**src/rtl/prog_modn_pkg.sv**
```systemverilog
// prog_modn_pkg: shared encodings for the programmable modulo-N counter.
//   state_t        FSM state encoding (S_IDLE / S_RUN).
//   DIR_UP/DOWN    encodings of the dir input.
//   MODE_FREE/...  encodings of the mode input.
package prog_modn_pkg;

   typedef enum logic {
      S_IDLE = 1'b0,
      S_RUN  = 1'b1
   } state_t;

   localparam logic DIR_UP       = 1'b0;
   localparam logic DIR_DOWN     = 1'b1;
   localparam logic MODE_FREE    = 1'b0;
   localparam logic MODE_ONESHOT = 1'b1;

endpackage : prog_modn_pkg

```
**src/rtl/modn_step.sv**
```systemverilog
// modn_step: combinational single-step evaluator for the modulo-N counter.
// Ports:
//   count_i       current count
//   mod_i         current terminal value N
//   dir_i         0 = up, 1 = down
//   next_count_o  count after one step in direction dir_i
//   is_term_o     this step is a wrap (up: count >= N, down: count == 0)
module modn_step
   import prog_modn_pkg::*;
#(
   parameter int WIDTH = 8
) (
   input  logic [WIDTH-1:0] count_i,
   input  logic [WIDTH-1:0] mod_i,
   input  logic             dir_i,
   output logic [WIDTH-1:0] next_count_o,
   output logic             is_term_o
);

   always_comb begin
      next_count_o = count_i;
      is_term_o    = 1'b0;
      if (dir_i == DIR_UP) begin
         // ">=" rather than "==" so a count stranded above a freshly lowered N still wraps.
         if (count_i >= mod_i) begin
            is_term_o    = 1'b1;
            next_count_o = '0;
         end else begin
            next_count_o = count_i + WIDTH'(1);
         end
      end else begin
         if (count_i == '0) begin
            is_term_o    = 1'b1;
            next_count_o = mod_i;
         end else if (count_i > mod_i) begin
            // Above a lowered N: clamp to N without signalling a wrap.
            next_count_o = mod_i;
         end else begin
            next_count_o = count_i - WIDTH'(1);
         end
      end
   end

endmodule : modn_step

```
**src/rtl/prog_modn_counter.sv**
```systemverilog
// prog_modn_counter: run-time programmable modulo-N counter (0..N inclusive),
// up/down, free-running or one-shot, with parallel load and cascade carry.
// Ports:
//   clk, reset            clock; synchronous active-high reset
//   en, dir, mode         step enable, direction (1 = down), mode (1 = one-shot)
//   start                 one-shot arm (only in IDLE with mode = 1)
//   load, load_val        parallel load, clamped to current N
//   mod_wr, mod_val       write a new terminal value N
//   count                 registered count
//   done                  registered pulse in the cycle after a wrap step
//   carry_out             combinational: step permitted and count at terminal
//   busy                  FSM is in RUN
module prog_modn_counter
   import prog_modn_pkg::*;
#(
   parameter int WIDTH   = 8,
   parameter int RST_MOD = 5
) (
   input  logic             clk,
   input  logic             reset,
   input  logic             en,
   input  logic             dir,
   input  logic             mode,
   input  logic             start,
   input  logic             load,
   input  logic [WIDTH-1:0] load_val,
   input  logic             mod_wr,
   input  logic [WIDTH-1:0] mod_val,
   output logic [WIDTH-1:0] count,
   output logic             done,
   output logic             carry_out,
   output logic             busy
);

   logic [WIDTH-1:0] count_q;
   logic [WIDTH-1:0] mod_q;
   logic             done_q;
   state_t           state_q;

   logic [WIDTH-1:0] step_count_d;
   logic             is_term;
   logic             step_ok;
   logic             start_take;

   function automatic logic [WIDTH-1:0] clamp_to_mod(input logic [WIDTH-1:0] v,
                                                     input logic [WIDTH-1:0] n);
      return (v > n) ? n : v;
   endfunction

   modn_step #(
      .WIDTH(WIDTH)
   ) u_step (
      .count_i     (count_q),
      .mod_i       (mod_q),
      .dir_i       (dir),
      .next_count_o(step_count_d),
      .is_term_o   (is_term)
   );

   // In free-run the FSM is bypassed; in one-shot only RUN may step.
   assign step_ok    = en && ((mode == MODE_FREE) || (state_q == S_RUN));
   assign start_take = (state_q == S_IDLE) && (mode == MODE_ONESHOT) && start;

   always_ff @(posedge clk) begin
      if (reset) begin
         count_q <= '0;
         mod_q   <= WIDTH'(RST_MOD);
         done_q  <= 1'b0;
         state_q <= S_IDLE;
      end else begin
         done_q <= 1'b0;
         if (mod_wr) begin
            mod_q <= mod_val;
         end
         // Priority: start (IDLE only) > load > step. All use the pre-write mod_q.
         if (start_take) begin
            state_q <= S_RUN;
            count_q <= (dir == DIR_DOWN) ? mod_q : '0;
         end else begin
            if (load) begin
               count_q <= clamp_to_mod(load_val, mod_q);
            end else if (step_ok) begin
               count_q <= step_count_d;
               if (is_term) begin
                  done_q  <= 1'b1;
                  state_q <= S_IDLE;
               end
            end
            if ((state_q == S_RUN) && (mode == MODE_FREE)) begin
               state_q <= S_IDLE;
            end
         end
      end
   end

   assign count     = count_q;
   assign done      = done_q;
   assign busy      = (state_q == S_RUN);
   assign carry_out = step_ok && is_term;

endmodule : prog_modn_counter

```
**config.mk**
```make
export PLATFORM = asap7
export DESIGN_NAME = prog_modn_counter
export DESIGN_NICKNAME = d
export VERILOG_FILES = /design/src/rtl/prog_modn_pkg.sv /design/src/rtl/modn_step.sv /design/src/rtl/prog_modn_counter.sv
export SDC_FILE = /design/constraint.sdc
export NUM_CORES = 1
export LEC_CHECK = 0
export ABC_CLOCK_PERIOD_IN_PS = 300
export BUFFER_PORTS_ARGS = -buffer_cell BUFx2_ASAP7_75t_R
export CORE_ASPECT_RATIO = 0.8
export CORE_MARGIN = 1.2
export CORE_UTILIZATION = 53
export CORNER = TC
export CTS_CLUSTER_DIAMETER = 30
export DETAILED_ROUTE_END_ITERATION = 10
export GPL_ROUTABILITY_DRIVEN = 0
export HOLD_SLACK_MARGIN = 8.0
export PLACE_DENSITY_LB_ADDON = 0.3
export SLEW_MARGIN = 20
export SYNTH_ARGS = -nofsm -noshare
export SYNTH_HDL_FRONTEND = slang
export SYNTH_SLANG_ARGS = --single-unit
```
**constraint.sdc**
```tcl
# times in ps, capacitances in fF
create_clock -name clk -period 300 [get_ports clk]
set_input_delay 0 -clock clk [delete_from_list [all_inputs] [get_ports clk]]
set_output_delay 0 -clock clk [all_outputs]
set_load 5 [all_outputs]
```
==> metrics.cfg, run 1 <==
[outcome]
status=finished, violations left
violations=setup timing

[worst_setup_path]
reg2reg_from=mod_q[7]
crit_required_ps=336
crit_type=reg2reg
crit_arrival_ps=377
endpoint_kind=flop
reg2reg_depth=8
crit_path_max_incr_delay_ps=77
crit_fanout=5
crit_chain=BUFx6f > XOR2x2 > AND4x1 > AO221x2 > AO21x2 > AO221x1 > OA211x2 > OA21x2
cp-start-kind=flop
reg2reg_setup_slack_ps=-42
r2r-end=count[3]
cp_slowest_cell=DFFHQNx2

[cts]
clkTransAtPathRegs_ps=38
cts_tree=built
clkLatencyLatePin_ps=48
cts_root_buf=BUFx2
htreeDepth=1
cts.sink_count=18
clk_path_buf_depth=2
cts_buffers=3

[place]
io_buffers=34
place_ws_ps=-23.0
placed_cells=361
dp_hpwl_um=599

[sta]
timing.final.crit_share=1.14
setup_violations=9
rsz0062_at_grt=true
period_minus_slack_ps=342
worst_pin_slew_ps=131
max_freq_mhz=2930
hold_viol=0
skew_ps=5.65
report.final.slew_viol_count=0
fin_ws_ps=-41.6
max_slew_margin=0.590

[floorplanning]
start_util=0.562
die_h_um=9.21
io_pins=35
dieArea_um2=100
rows=24
fp.dieW_um=10.9
core_um2=54.6

[power]
ir_worst_vdd_mv=2.42
p_comb_frac=0.643
switching_share=0.388
intPower_w=0.000223
seqPwrFrac=0.243
powerDensity_nw_per_um2=9060
power.share.clock=0.114
leakage_nw=37.3
power.switching_w=0.000141

[yosys]
synthFlopType=DFFHQNx1
synth_area_leaders=DFFHQNx1 17%, OA211x2 11%, NAND2x1 6.8%
synth.avg_cell_area_um2=0.120
syn_inst=255
syn-cell-area_um2=30.7
async_reset_ff_frac=0
yosysUniqueCellTypes=45
syn_nets=279
ys_seq_area_frac=0.171
yosysTopAreaCellShare=0.171
yosysTopAreaCell=DFFHQNx1
synth_seq_cells=18
synth_warnings=1

[global_route]
grt_max_degree=22
grt_pass1_wl_mm=1.28
grt.overflow.total=0
first_global_vias=2606
grtUsageTotal=0.0961

[hold_path]
worstHoldPathCells=4
hp-start=mod_val[0]
min_path_type=in2reg
min_to=mod_q[0]

[final_layout]
most-common-layout-cells=61 x BUFx2, 44 x BUFx3, 28 x OA211x2, 24 x NAND2x1, 19 x AND2x2
area_growth_pct=31.2
fin_cells=402
multiInputGateArea_um2=22.6
fill_cells=275
antenna_cells=0
drive_gt1_frac=0.641
nets=379
final_common_cell=BUFx2
seq_area_um2=5.31

[flow_run]
maxCapViolCount=0

[drt]
drt_wl_total_um=798
drc_errors=0
num_vias=2862
drt_iter0_markers=43
route.detailed.wl_per_inst_um=1.99
viasPerCell=7.12
dr.pass1.iters=4
antenna_left=0

-- state kept, by name, summed over array words and instances, names as in the netlist --
signal	count
count	8
busy	1
mod_q	8
done	1
-- power by group through the flow --
stage | Clock [W] | Combinational, W | Sequential (W)
after floorplan | 0 | 0.000166 | 0.0000895
after global placement | 0 | 0.000208 | 0.0000920
after detailed placement | 0 | 0.000209 | 0.0000920
after CTS | 0.0000403 | 0.000227 | 0.0000886
after global routing | 0.0000433 | 0.000244 | 0.0000891
final | 0.0000414 | 0.000235 | 0.0000887
-- cells in the mapped netlist, drive strengths merged, types with 2 or more instances --
library cell	n
OA211	28
INV	26
NAND2	26
AND2	20
AO21	18
DFFHQN	18
BUF	16
XNOR2	15
OA21	14
NOR2	9
AO221	8
OR3	7
AND3	6
OR2	5
XOR2	5
AO32	3
AOI21	3
AOI221	3
MAJ	3
OAI21	3
AND5	2
AO22	2
AOI22	2
NOR3	2
OR5	2
-- final cells by class --
cell class | count | area share
inverter | 26 | 0.0322
tap | 48 | 0.0347
clock buffer | 4 | 0.00832
sequential | 18 | 0.132
multi-input combinational | 195 | 0.561
timing repair buffer | 111 | 0.232
-- metrics by stage --
step | util | hold WS [ps] | power, W | setup TNS, ps | instance area, um^2
floorplan | - | 5.73 | 0.000256 | -36.9 | 30.8
global placement | 0.671 | 33.0 | 0.000300 | -121 | 36.7
detailed placement | 0.671 | 33.0 | 0.000301 | -180 | 36.7
CTS | 0.729 | 8.15 | 0.000356 | -260 | 39.8
global route | 0.738 | 8.38 | 0.000376 | -386 | 40.3
finish | 0.738 | 8.67 | 0.000365 | -300 | 40.3
-- critical path, delay by kind of cell (launching register included) --
kind | cells | cell delay, ps
AOI/OAI and AO/OA | 5 | 152
xor gates and xnor gates | 1 | 34
DFF | 1 | 77
and+or+nand+nor | 1 | 38
buffers and inverters | 1 | 26
-- worst max-delay path by stage --
| stage | cells after the start | end | from | slack, ps |
|---|---|---|---|---|
| after CTS | 8 | count[3] | mod_q[7] | -36 |
| after global routing | 9 | count[3] | mod_q[7] | -51 |
| final | 8 | count[3] | mod_q[7] | -42 |
| after detailed placement | 7 | count[3] | mod_q[6] | -23 |
| after global placement | 7 | count[6] | mod_q[6] | -15 |
| after floorplan | 8 | done | mod_q[7] | -11 |
-- per-layer routing --
metal  wire length [um]  part of all wire  vias to the layer above  GRT usage
M7                    0                 0                        -          0
M6                    0                 0                        0          0
M5                   21             0.026                        0     0.0181
M4                  104              0.13                       25     0.0259
M3                  389              0.49                      217      0.194
M2                  283              0.35                     1512      0.222
M1                    -                 -                     1108          -
-- logic make-up (layout without fill, tap and decap cells) --
kind of cell | after synthesis | count (layout) | share of synthesized area
flip-flops | 18 | 18 | 0.171
AO/OA/AOI/OAI | 90 | 90 | 0.350
AND/OR/NAND/NOR | 82 | 82 | 0.265
buffers and inverters | 42 | 141 | 0.0954
adder cells (fa/ha/maj) | 3 | 3 | 0.0128
XOR/XNOR | 20 | 20 | 0.106
-- timing repair --
item | 4_1_cts | 5_1_grt
setup buffers | 8 | 3
setup endpoints to repair | 11 | 10
pin swaps | 4 | 3
gates cloned | 1 | 0
endpoints found under the hold margin | 12 | 1
hold buffers | 24 | 2
gates resized for setup | 9 | 3
(Power assumes the default switching activity.)
==> run 2: changes to the inputs <==
Settings changed: CELL_PAD_IN_SITES_DETAIL_PLACEMENT from default to 0, CELL_PAD_IN_SITES_GLOBAL_PLACEMENT from default to 1, CORE_UTILIZATION 53 to 41, CTS_CLUSTER_DIAMETER 30 to default.
==> run 2 against run 1 <==
The flow still finishes with violations (setup timing); maximum frequency rose by 2.8%; largest cell class unchanged; total power grew 0.12%; largest power group unchanged; critical path type unchanged; critical path depth unchanged.
==> metrics.cfg, run 2 (same netlist as run 1, synthesis figures left out) <==
[sta]
hold_viol=0
worst_pin_slew_ps=129
report.final.slew_viol_count=0
rsz0062_at_grt=true
setup_tns_ps=-246
max_slew_margin=0.598
timing.final.crit_share=1.11
setup_violations=10
skew_ps=4.70
max_freq_mhz=3010
fin_ws_ps=-32.2
period_minus_slack_ps=332

[outcome]
violations=setup timing
status=finished, violations left

[power]
power.switching_w=0.000143
ir_worst_vdd_mv=2.61
p_comb_frac=0.663
intPower_w=0.000222
switching_share=0.391
leakage_nw=37.5
powerDensity_nw_per_um2=8950
power.share.clock=0.095
seqPwrFrac=0.242

[floorplanning]
die_h_um=10.1
io_pins=35
start_util=0.423
core_um2=72.7
fp.dieW_um=12.1
rows=28
dieArea_um2=122

[cts]
cts.sink_count=18
cts_tree=built
clkLatencyLatePin_ps=48
clk_path_buf_depth=2
cts_root_buf=BUFx2
htreeDepth=1
cts_buffers=3
clkTransAtPathRegs_ps=32

[final_layout]
multiInputGateArea_um2=22.7
antenna_cells=0
fin_cells=414
nets=384
fill_cells=396
fin_area_um2=40.8
final_common_cell=BUFx2
most-common-layout-cells=62 x BUFx2, 49 x BUFx3, 28 x OA211x2, 24 x NAND2x1, 19 x AND2x2
drive_gt1_frac=0.640
area_growth_pct=32.9
seq_area_um2=5.29

[drt]
dr.pass1.iters=4
num_vias=2843
route.detailed.wl_per_inst_um=1.93
antenna_left=0
drc_errors=0
drt_wl_total_um=799
drt_iter0_markers=82
viasPerCell=6.87

[flow_run]
maxCapViolCount=0

[worst_setup_path]
crit_type=reg2reg
cp-start-kind=flop
reg2reg_depth=8
crit_fanout=5
reg2reg_from=mod_q[6]
crit_required_ps=338
reg2reg_setup_slack_ps=-32
endpoint_kind=flop
crit_arrival_ps=370
r2r-end=count[4]

[global_route]
first_global_vias=2600
grt.overflow.total=0
grt_pass1_wl_mm=1.25
grtUsageTotal=0.0795
grt_max_degree=22

[place]
placed_cells=370
dp_hpwl_um=601
io_buffers=34
place_area_um2=36.9

[hold_path]
hp-start=load
min_to=busy
min_path_type=in2reg
worstHoldPathCells=4

==> run 2: changes by cell type in the layout (fill, tap and decap cells not counted) <==
| cell | before | now |
|---|---|---|
| BUFx12f | 0 | 1 |
| NOR2x1 | 7 | 8 |
| DFFHQNx2 | 4 | 3 |
| BUFx2 | 61 | 62 |
| BUFx6f | 8 | 5 |
| DFFHQNx1 | 14 | 15 |
| BUFx3 | 44 | 49 |
| BUFx4f | 2 | 1 |
==> run 2: worst max-delay path: stages, from the launching register on <==
cell and delay [ps]:
DFFHQNx2 74, BUFx6f 26, XOR2x2 33, AND4x1 38, AO221x2 42, AO21x2 29, AO221x1 33, OA211x2 27
OA21x2 21
==> run 2: final cells by class <==
type | count | share of cell area
Tap cell | 56 | 0.0400
Inverter | 26 | 0.0318
Clock buffer | 3 | 0.00536
Timing Repair Buffer | 115 | 0.238
Sequential cell | 18 | 0.130
Multi-Input combinational cell | 196 | 0.556
==> run 2: power by group through the flow <==
| stage | Clock (W) | Sequential, W | Combinational [W] |
|---|---|---|---|
| floorplan | 0 | 0.0000895 | 0.000166 |
| global placement | 0 | 0.0000918 | 0.000211 |
| detailed placement | 0 | 0.0000917 | 0.000211 |
| CTS | 0.0000343 | 0.0000881 | 0.000234 |
| global route | 0.0000369 | 0.0000887 | 0.000252 |
| finish | 0.0000346 | 0.0000883 | 0.000242 |
==> run 2: timing repair <==
action                                  4_1_cts  5_1_grt
endpoints found under the hold margin        13        2
pin swaps                                    12        3
endpoints found under the setup margin       11       10
gates resized for setup                      10        1
cloned                                        2        0
hold buffers                                 25        2
setup buffers                                 8        5
==> run 2: worst max-delay path by stage <==
stage / end / startpoint / cells after the start / slack [ps]
3_3_place_gp: count[6] / mod_q[6] / 7 / -17
5_1_grt: count[2] / mod_q[6] / 8 / -39
2_1_floorplan: done / mod_q[7] / 8 / -11
3_5_place_dp: count[6] / mod_q[6] / 7 / -20
6_report: count[4] / mod_q[6] / 8 / -32
4_1_cts: count[2] / mod_q[6] / 8 / -30
==> run 2: per-layer routing <==
layer	global-route usage	part of all wire	wire, um
M7	0	0	0
M6	0	0	0
M5	0.0149	0.018	14
M4	0.0183	0.11	91
M3	0.156	0.47	373
M2	0.193	0.40	319
==> run 2: stage by stage <==
stage           util  hold WS, ps  setup slack (ps)  total power (W)
6_report       0.562         9.61             -32.2         0.000365
5_1_grt        0.562         10.6             -39.4         0.000378
4_1_cts        0.553         8.31             -29.7         0.000356
3_5_place_dp   0.508         32.5             -20.1         0.000302
3_3_place_gp   0.508         32.3             -16.6         0.000303
2_1_floorplan      -         5.73             -11.3         0.000256
==> run 3: changes to the inputs <==
==> constraint.sdc (replaced) <==
# times in ps, capacitances in fF
create_clock -name clk -period 300 [get_ports clk]
set_input_delay 0 -clock clk [delete_from_list [all_inputs] [get_ports clk]]
set_output_delay 0 -clock clk [all_outputs]
set_load 10 [all_outputs]
==> run 3 against run 2 <==
Setup slack improved by 2.5 ps; largest power group unchanged; largest cell class unchanged; clock power rose by 12%; highest routed layer unchanged; combinational power rose by 2%; the flow still finishes with violations (setup timing); critical path depth did not move; maximum frequency rose by 0.76%; flip-flop and latch count did not move; die area did not move.
==> metrics.cfg, run 3 (same netlist as run 1, synthesis figures left out) <==
[cts]
clkTransAtPathRegs_ps=39
cts_buffers=3
htreeDepth=1
clk_path_buf_depth=2
cts.sink_count=18
cts_root_buf=BUFx2
cts_tree=built
clkLatencyLatePin_ps=49

[final_layout]
area_growth_pct=34.5
final_common_cell=BUFx2
most-common-layout-cells=63 x BUFx2, 49 x BUFx3, 28 x OA211x2, 24 x NAND2x1, 19 x AND2x2
fill_cells=411
antenna_cells=0
fin_cells=418
nets=387
drive_gt1_frac=0.646
fin_area_um2=41.3

[drt]
num_vias=2768
viasPerCell=6.62
drt_wl_total_um=791
route.detailed.wl_per_inst_um=1.89
m3WireLength_um=363
drc_errors=0
wl_m2_um=327
dr.pass1.iters=3
wl_m4_um=82
drt_iter0_markers=116
antenna_left=0

[global_route]
grtUsagem4=0.0222
grtUsageTotal=0.0802
grt_max_degree=22
grt.overflow.total=0
m3_usage=0.155
first_global_vias=2514
grtUsagem2=0.192
grt_pass1_wl_mm=1.27
busiest_layer=M2

[sta]
period_minus_slack_ps=330
rsz0062_at_grt=true
timing.final.crit_share=1.10
setup_tns_ps=-223
setup_violations=9
fin_ws_ps=-29.6
max_slew_margin=0.609
report.final.slew_viol_count=0
max_freq_mhz=3030
skew_ps=5.90
worst_pin_slew_ps=125
hold_viol=0

[place]
place_area_um2=37.3
place_ws_ps=-22.3
dp_hpwl_um=604
io_buffers=34
placed_cells=371

[power]
intPower_w=0.000222
powerDensity_nw_per_um2=9060
p_comb_frac=0.661
total_power_w=0.000374
seqPwrFrac=0.235
switching_share=0.406
power.share.clock=0.104
power.switching_w=0.000152
leakage_nw=38.8
ir_worst_vdd_mv=2.25

[worst_setup_path]
cp_num_buf_inv=1
critPathTopFamily=compound AO/OA/AOI/OAI gates
endpoint_kind=flop
crit_chain=BUFx6f > XOR2x2 > AND4x1 > AO221x2 > AO21x2 > AO221x1 > OA211x2 > OA21x2
crit_type=reg2reg
crit_arrival_ps=366
crit_path_max_incr_delay_ps=72
cp-start-kind=flop
crit_required_ps=336
cp_slowest_cell=DFFHQNx2
crit_fanout=5

[floorplanning]
die_h_um=10.1
fp.dieW_um=12.1
core_um2=72.7
rows=28
dieArea_um2=122
start_util=0.423
io_pins=35

[outcome]
status=finished, violations left
violations=setup timing

[flow_run]
maxCapViolCount=0

[hold_path]
min_path_type=in2reg

-- run 3: power groups by stage --
stage               Combinational (W)  Clock (W)  Sequential [W]
finish                       0.000247  0.0000389       0.0000878
CTS                          0.000242  0.0000379       0.0000878
floorplan                    0.000177          0       0.0000902
global placement             0.000222          0       0.0000919
global route                 0.000257  0.0000401       0.0000882
detailed placement           0.000221          0       0.0000921
-- run 3: worst register-to-register path, stage by stage (launching register included) --
cell and delay [ps]:
DFFHQNx2 72, BUFx6f 24, XOR2x2 33, AND4x1 36, AO221x2 42, AO21x2 29
AO221x1 33, OA211x2 27, OA21x2 23
-- run 3: per-layer routing --
layer / part of all wire / vias to the layer above
M2: 0.41 / 1478
M7: 0 / -
M6: 0 / 0
M4: 0.10 / 19
M3: 0.46 / 146
M1: - / 1125
M5: 0.021 / 0
-- run 3: stage by stage --
step	hold WS (ps)	utilization
finish	7.94	0.568
global route	8.08	0.568
CTS	8.36	0.564
detailed placement	33.9	0.513
global placement	32.9	0.513
floorplan	5.73	-
-- run 3: area by class of cell --
class                           count  area, um^2  area share
Clock buffer                        4       0.292     0.00706
Inverter                           26        1.43      0.0346
Multi-Input combinational cell    196        22.6       0.548
Sequential cell                    18        5.31       0.128
Tap cell                           56        1.63      0.0395
Timing Repair Buffer              118        10.0       0.243
-- run 3: final timing paths --
check | from | to | slack (ps) | depth (start not counted)
worst min register to register | busy | busy | 84 | 2
worst min-delay path | load_val[0] | count[0] | 8 | 3
worst max-delay path | mod_q[6] | count[2] | -30 | 8
worst max register to register | mod_q[6] | count[2] | -30 | 8
-- run 3: timing repair --
action,CTS,global route
endpoints found under the setup margin,11,11
hold endpoints to repair,12,0
resized for setup,8,4
gates cloned,1,1
setup buffers,13,3
hold buffers,26,0
pin swaps,5,6
